<file path="config.mk">
export PLATFORM = asap7
export DESIGN_NAME = submodule_stream_arbiter
export DESIGN_NICKNAME = d
export VERILOG_FILES = /design/src/rtl/submodule_stream_arbiter.sv
export SDC_FILE = /design/constraint.sdc
export NUM_CORES = 1
export LEC_CHECK = 0
export ABC_CLOCK_PERIOD_IN_PS = 312
export CELL_PAD_IN_SITES_DETAIL_PLACEMENT = 1
export CELL_PAD_IN_SITES_GLOBAL_PLACEMENT = 1
export CORE_AREA = 1 1 22.3 22.5
export CORNER = BC
export DETAILED_ROUTE_END_ITERATION = 8
export DIE_AREA = 0 0 23.3 23.5
export DONT_BUFFER_PORTS = 1
export GPL_TIMING_DRIVEN = 0
export PLACE_DENSITY_LB_ADDON = 0.1
export SETUP_SLACK_MARGIN = 30.0
export SLEW_MARGIN = 20
export SYNTH_ARGS = -nofsm -noshare
export SYNTH_HDL_FRONTEND = slang
export SYNTH_SLANG_ARGS = --single-unit
</file>
<file path="constraint.sdc">
# times in ps, capacitances in fF
create_clock -name clk -period 312 [get_ports clk]
set_input_delay 15.6 -clock clk [delete_from_list [all_inputs] [get_ports clk]]
set_output_delay 15.6 -clock clk [all_outputs]
set_load 5 [all_outputs]
</file>
<file path="src/rtl/submodule_stream_arbiter.sv">
// Round-robin arbiter that merges four submodule streams onto one AXI-Stream
// master. Each granted packet is a header beat carrying length and port index,
// followed by len_reg data beats passed straight through from the granted port.
//
// state  | meaning
// -------+-----------------------------------------------------------------
// IDLE   | no packet open; sample requests and pick the next port round-robin
// HEADER | present the header beat, wait for tready
// DATA   | pass granted port's beats through until len_reg beats are moved

module submodule_stream_arbiter #(
    parameter int DATA_WIDTH = 128,
    parameter int NUM_SUB    = 4
) (
    input  logic                          clk,
    input  logic                          reset,
    input  logic [NUM_SUB-1:0]            sub_valid,
    input  logic [NUM_SUB-1:0]            sub_in_progress,
    input  logic [NUM_SUB-1:0]            sub_last,
    input  logic [6*NUM_SUB-1:0]          sub_length,
    input  logic [DATA_WIDTH*NUM_SUB-1:0] sub_data,
    output logic [NUM_SUB-1:0]            sub_ready,
    output logic [DATA_WIDTH-1:0]         M_AXIS_tdata,
    output logic                          M_AXIS_tvalid,
    output logic                          M_AXIS_tlast,
    input  logic                          M_AXIS_tready,
    output logic                          protocol_error,
    output logic [1:0]                    grant_idx
);

    typedef enum logic [1:0] {
        S_IDLE   = 2'd0,
        S_HEADER = 2'd1,
        S_DATA   = 2'd2
    } state_t;

    state_t     state;
    logic [1:0] last_grant;
    logic [5:0] len_reg;
    logic [5:0] beat_cnt;

    logic [1:0]            rr_grant;
    logic                  rr_found;
    logic                  granted_valid;
    logic                  granted_last;
    logic [DATA_WIDTH-1:0] granted_data;
    logic [5:0]            granted_len;
    logic                  final_beat;
    logic                  data_xfer;
    logic [DATA_WIDTH-1:0] header_word;

    // In-progress flags are observed by integrators only; the arbiter does not act on them.
    logic unused_inputs;
    assign unused_inputs = ^sub_in_progress;

    assign granted_valid = sub_valid[grant_idx];
    assign granted_last  = sub_last[grant_idx];
    assign granted_data  = sub_data[DATA_WIDTH*grant_idx +: DATA_WIDTH];
    assign granted_len   = sub_length[6*rr_grant +: 6];
    assign final_beat    = (beat_cnt == len_reg - 6'd1);
    assign data_xfer     = granted_valid & M_AXIS_tready;

    // Round-robin search: first requester after last_grant, wrapping back to last_grant itself.
    always_comb begin : rr_search
        logic [1:0] idx;
        idx      = '0;
        rr_grant = last_grant;
        rr_found = 1'b0;
        for (int k = 1; k <= 4; k++) begin
            idx = last_grant + 2'(k);
            if (!rr_found && sub_valid[idx]) begin
                rr_grant = idx;
                rr_found = 1'b1;
            end
        end
    end

    // Header layout: length in [5:0], port in [9:8], 0xA marker in [15:12].
    always_comb begin
        header_word        = '0;
        header_word[5:0]   = len_reg;
        header_word[9:8]   = grant_idx;
        header_word[15:12] = 4'hA;
    end

    // Stream outputs are decoded from the registered state so reset clears them at once.
    always_comb begin
        M_AXIS_tvalid = 1'b0;
        M_AXIS_tlast  = 1'b0;
        M_AXIS_tdata  = '0;
        sub_ready     = '0;
        case (state)
            S_HEADER: begin
                M_AXIS_tvalid = 1'b1;
                M_AXIS_tdata  = header_word;
                M_AXIS_tlast  = (len_reg == 6'd0);
            end
            S_DATA: begin
                M_AXIS_tvalid        = granted_valid;
                M_AXIS_tdata         = granted_data;
                M_AXIS_tlast         = final_beat;
                sub_ready[grant_idx] = M_AXIS_tready;
            end
            default: ;
        endcase
    end

    // Packet sequencing; length comes from len_reg, sub_last is only cross-checked.
    always_ff @(posedge clk or posedge reset) begin
        if (reset) begin
            state          <= S_IDLE;
            last_grant     <= 2'd3;
            grant_idx      <= 2'd0;
            len_reg        <= 6'd0;
            beat_cnt       <= 6'd0;
            protocol_error <= 1'b0;
        end else begin
            case (state)
                S_IDLE: begin
                    if (|sub_valid) begin
                        grant_idx <= rr_grant;
                        len_reg   <= granted_len;
                        beat_cnt  <= 6'd0;
                        state     <= S_HEADER;
                    end
                end
                S_HEADER: begin
                    if (M_AXIS_tready) begin
                        if (len_reg == 6'd0) begin
                            last_grant <= grant_idx;
                            state      <= S_IDLE;
                        end else begin
                            state <= S_DATA;
                        end
                    end
                end
                S_DATA: begin
                    if (data_xfer) begin
                        if (granted_last != final_beat) begin
                            protocol_error <= 1'b1;
                        end
                        if (final_beat) begin
                            last_grant <= grant_idx;
                            beat_cnt   <= 6'd0;
                            state      <= S_IDLE;
                        end else begin
                            beat_cnt <= beat_cnt + 6'd1;
                        end
                    end
                end
                default: state <= S_IDLE;
            endcase
        end
    end

endmodule
</file>
==> tab_implementation.tex <==
\begin{tabular}{lr}
\hline
Metric & Value \\
\hline
\multicolumn{2}{l}{\textbf{Route}} \\
Average via count per standard cell & 8.30 \\
Per-cell routed wire length & about 4.4 um \\
Total wire length & 5.52 mm \\
Number of iterations in the first detailed-routing pass & 4 \\
Remaining design rule violation count & 0 \\
Detail Route Antenna Nets & 0 \\
Routed via count & 10500 \\
Iter 0 DRT Violations & roughly 270 \\
\multicolumn{2}{l}{\textbf{Setup path}} \\
Most frequent cell on the critical path & BUFx2\_ASAP7\_75t\_R \\
Data arrival at the endpoint of the critical path & 254 ps \\
Required time at the worst-slack endpoint & a little under 300 ps \\
Worst R2R End & last\_grant[1]\$\_DFFE\_PP1P\_ \\
Critical path's slowest cell & DFFASRHQNx1\_ASAP7\_75t\_R \\
Largest fanout of any net on the critical path & 10 \\
Maximum cell stage delay along the critical path & 42 ps \\
Flop2flop setup slack & around 76 ps \\
Startpoint of the worst setup timing path & grant\_idx[0]\$\_DFFE\_PP0P\_ \\
Ordered cell list for the critical path & BUFx6f, BUFx2, BUFx2, BUFx2, AND2x2, AO21x1, OA211x2 \\
Crit path kind & register to output port \\
Worst setup path endpoint & M\_AXIS\_tdata[117] \\
Critical path launch point type & register \\
Worst reg2reg startpoint & len\_reg[2]\$\_DFFE\_PP0P\_ \\
Depth of the most critical reg-to-reg path & 7 \\
Crit path capture type & output port \\
\multicolumn{2}{l}{\textbf{Placement}} \\
Cell count after placement & 1248 \\
Count of input and output buffers & 0 \\
Routability congestion estimate from global placement & 0.603 \\
Placed wire-length estimate & 4.73 mm \\
\multicolumn{2}{l}{\textbf{Timing}} \\
Crit share post-route & 0.865 \\
Max-slew headroom & 0.589 \\
Min Tclk post-route & 270 ps \\
Unrepaired setup endpoints after global routing & no \\
Slew @ Worst Pin & about 130 ps \\
Maximum clock frequency & 3.70 GHz \\
Max-slew violations & 0 \\
Endpoints failing setup & 0 \\
Final hold violation count & 0 \\
Sum of negative setup slack & 0 ps \\
Fin Clk Skew & $\sim$1.9 ps \\
Minimum hold slack & 5.63 ps \\
\multicolumn{2}{l}{\textbf{CTS}} \\
Worst-path clk slew & between 10 and 15 ps \\
Number of buffers added by the clock tree synthesis step & 3 \\
Clk Latency, worst-skew pair & 35 ps \\
Maximum root-to-sink buffer count & 2 \\
Clk Tree Root Cell & BUFx8\_ASAP7\_75t\_R \\
TritonCTS clock tree & built \\
H-tree levels & 1 \\
Clk sink count & 19 \\
\multicolumn{2}{l}{\textbf{Layout}} \\
Count of antenna diodes in the layout & 0 \\
Final core utilization & 0.243 \\
Area added between synthesis and finish & 6.54\% \\
Final nets & 1656 \\
Share of cells above drive strength 1 & 0.625 \\
Final std cells w/o fill & 1262 \\
\multicolumn{2}{l}{\textbf{Synth}} \\
Syn Std Cell Area & roughly 100 sq um \\
Main flop type after synthesis & DFFASRHQNx1\_ASAP7\_75t\_R \\
Avg Synthesized Cell Area & 0.0964 sq um \\
Count of mapped cells out of synthesis & 1072 \\
FF+latch count, synth & 19 \\
Share of synthesized registers carrying an async set or reset & 1.00 \\
Count of unique library cells instantiated by Yosys & 36 \\
Synth top area share & 0.234 \\
Top post-synthesis cells by count & AO21x1\_ASAP7\_75t\_R, AND2x2\_ASAP7\_75t\_R, OA211x2\_ASAP7\_75t\_R \\
Count of yosys warnings during synthesis & 1 \\
Share of the yosys chip area belonging to registers & 0.0697 \\
Dominant cells by area after synthesis & AO21x1\_ASAP7\_75t\_R, AND2x2\_ASAP7\_75t\_R, OA211x2\_ASAP7\_75t\_R \\
Cell type with the highest aggregate area in the netlist & AO21x1\_ASAP7\_75t\_R \\
Most frequent cell after synthesis & AO21x1\_ASAP7\_75t\_R \\
\multicolumn{2}{l}{\textbf{GRT}} \\
GRT Util Overall & 0.113 \\
Vias in the first global route & 10200 \\
Total overflow reported by the global router & 0 \\
Global-route wire length before repair & 7.37 mm \\
Maximum number of pins on one net before global-route repair & 20 \\
\multicolumn{2}{l}{\textbf{Floorplan}} \\
Boundary Pins & 688 \\
Die Footprint & 548 sq um \\
\# rows & between 70 and 80 \\
Die Ht & 23.5 um \\
Core Area & 453 sq um \\
Width of the die & 23.3 um \\
Starting density of the core & 0.228 \\
\multicolumn{2}{l}{\textbf{Run}} \\
Max-cap violations & 0 \\
\multicolumn{2}{l}{\textbf{Power}} \\
PwrDens & about 32000 mW/mm\^{}2 \\
Maximum vdd drop & $\sim$5000 uV \\
Total chip power & 3570 uW \\
Static Leakage & 0.0811 uW \\
\multicolumn{2}{l}{\textbf{Worst hold path}} \\
Worst min-delay path category & input pin to register \\
\multicolumn{2}{l}{\textbf{Status}} \\
Status & completed \\
\hline
\end{tabular}
-- layout make-up --
class	count	area (sq um)
multi-input combinational	914	86.4
timing repair buffer	10	0.729
fill	2600	343
buffer	110	8.53
tap	158	4.61
sequential	19	7.20
clock buffer	4	0.598
inverter	28	1.25
tie	19	0.831
-- cells in the final DEF (no fill, tap or decap), types with 6 or more instances in the layout --
master,netlist,routed
AND2x2_ASAP7_75t_R,267,267
AND3x1_ASAP7_75t_R,16,16
AO21x1_ASAP7_75t_R,276,276
AOI21x1_ASAP7_75t_R,6,6
BUFx2_ASAP7_75t_R,101,110
BUFx6f_ASAP7_75t_R,6,6
DFFASRHQNx1_ASAP7_75t_R,19,19
INVx1_ASAP7_75t_R,27,26
NAND2x1_ASAP7_75t_R,10,10
OA211x2_ASAP7_75t_R,134,134
OA21x2_ASAP7_75t_R,22,22
OR2x2_ASAP7_75t_R,130,130
OR3x1_ASAP7_75t_R,10,10
TIEHIx1_ASAP7_75t_R,1,19
-- critical path, delay by kind of cell (launching register included) --
| kind | cells | cell delay [ps] |
|---|---|---|
| AOI/OAI and AO/OA | 2 | 46 |
| buffers and inverters | 4 | 100 |
| DFF | 1 | 42 |
| and+or+nand+nor | 1 | 21 |
-- worst min-delay path by stage --
stage	from	end	slack [ps]	cells after the start
floorplan	sub_length[12]	len_reg[0]$_DFFE_PP0P_	22	2
global placement	sub_length[12]	len_reg[0]$_DFFE_PP0P_	23	2
detailed placement	sub_length[12]	len_reg[0]$_DFFE_PP0P_	24	2
CTS	sub_length[20]	len_reg[2]$_DFFE_PP0P_	5	3
global route	sub_length[20]	len_reg[2]$_DFFE_PP0P_	5	3
finish	sub_length[20]	len_reg[2]$_DFFE_PP0P_	6	3
-- metrics by stage --
stage	setup slack [ps]	cell area, sq um
after global routing	31.7	110
after detailed placement	50.2	109
after floorplan	89.1	104
after CTS	35.8	110
after global placement	51.2	109
final	42.0	110
-- power breakdown --
group	total [uW]	internal [uW]	switching, uW
registers	170	131	39.4
logic	3320	1580	1740
clock network	79.8	47.8	32.0
total	3570	1760	1810
-- what timing repair did --
| action | 4_1_cts | 5_1_grt |
|---|---|---|
| hold buffers | 10 | 0 |
| setup buffers | 0 | 0 |
| setup endpoints to repair | 87 | 5 |
| endpoints found under the hold margin | 14 | 0 |
| resized for setup | 2 | 1 |
-- routing by layer --
metal | GRT usage | routed length, um | up-vias
M4 | 0.0845 | 888 | 399
M6 | 0 | 0 | 0
M1 | - | - | 3782
M2 | 0.215 | 1830 | 5356
M3 | 0.197 | 2160 | 929
M7 | 0 | 0 | -
M5 | 0.0693 | 628 | 4
-- kinds of logic after synthesis --
| family | Yosys count | synth area share |
|---|---|---|
| DFF | 19 | 0.0697 |
| AOI/OAI and AO/OA | 461 | 0.444 |
| and+or+nand+nor | 446 | 0.381 |
| buffers and inverters | 138 | 0.0942 |
| adders and majority gates | 1 | 0.00127 |
| xor gates and xnor gates | 6 | 0.00945 |
| other | 1 | 0.000423 |
(Power assumes the default switching activity.)
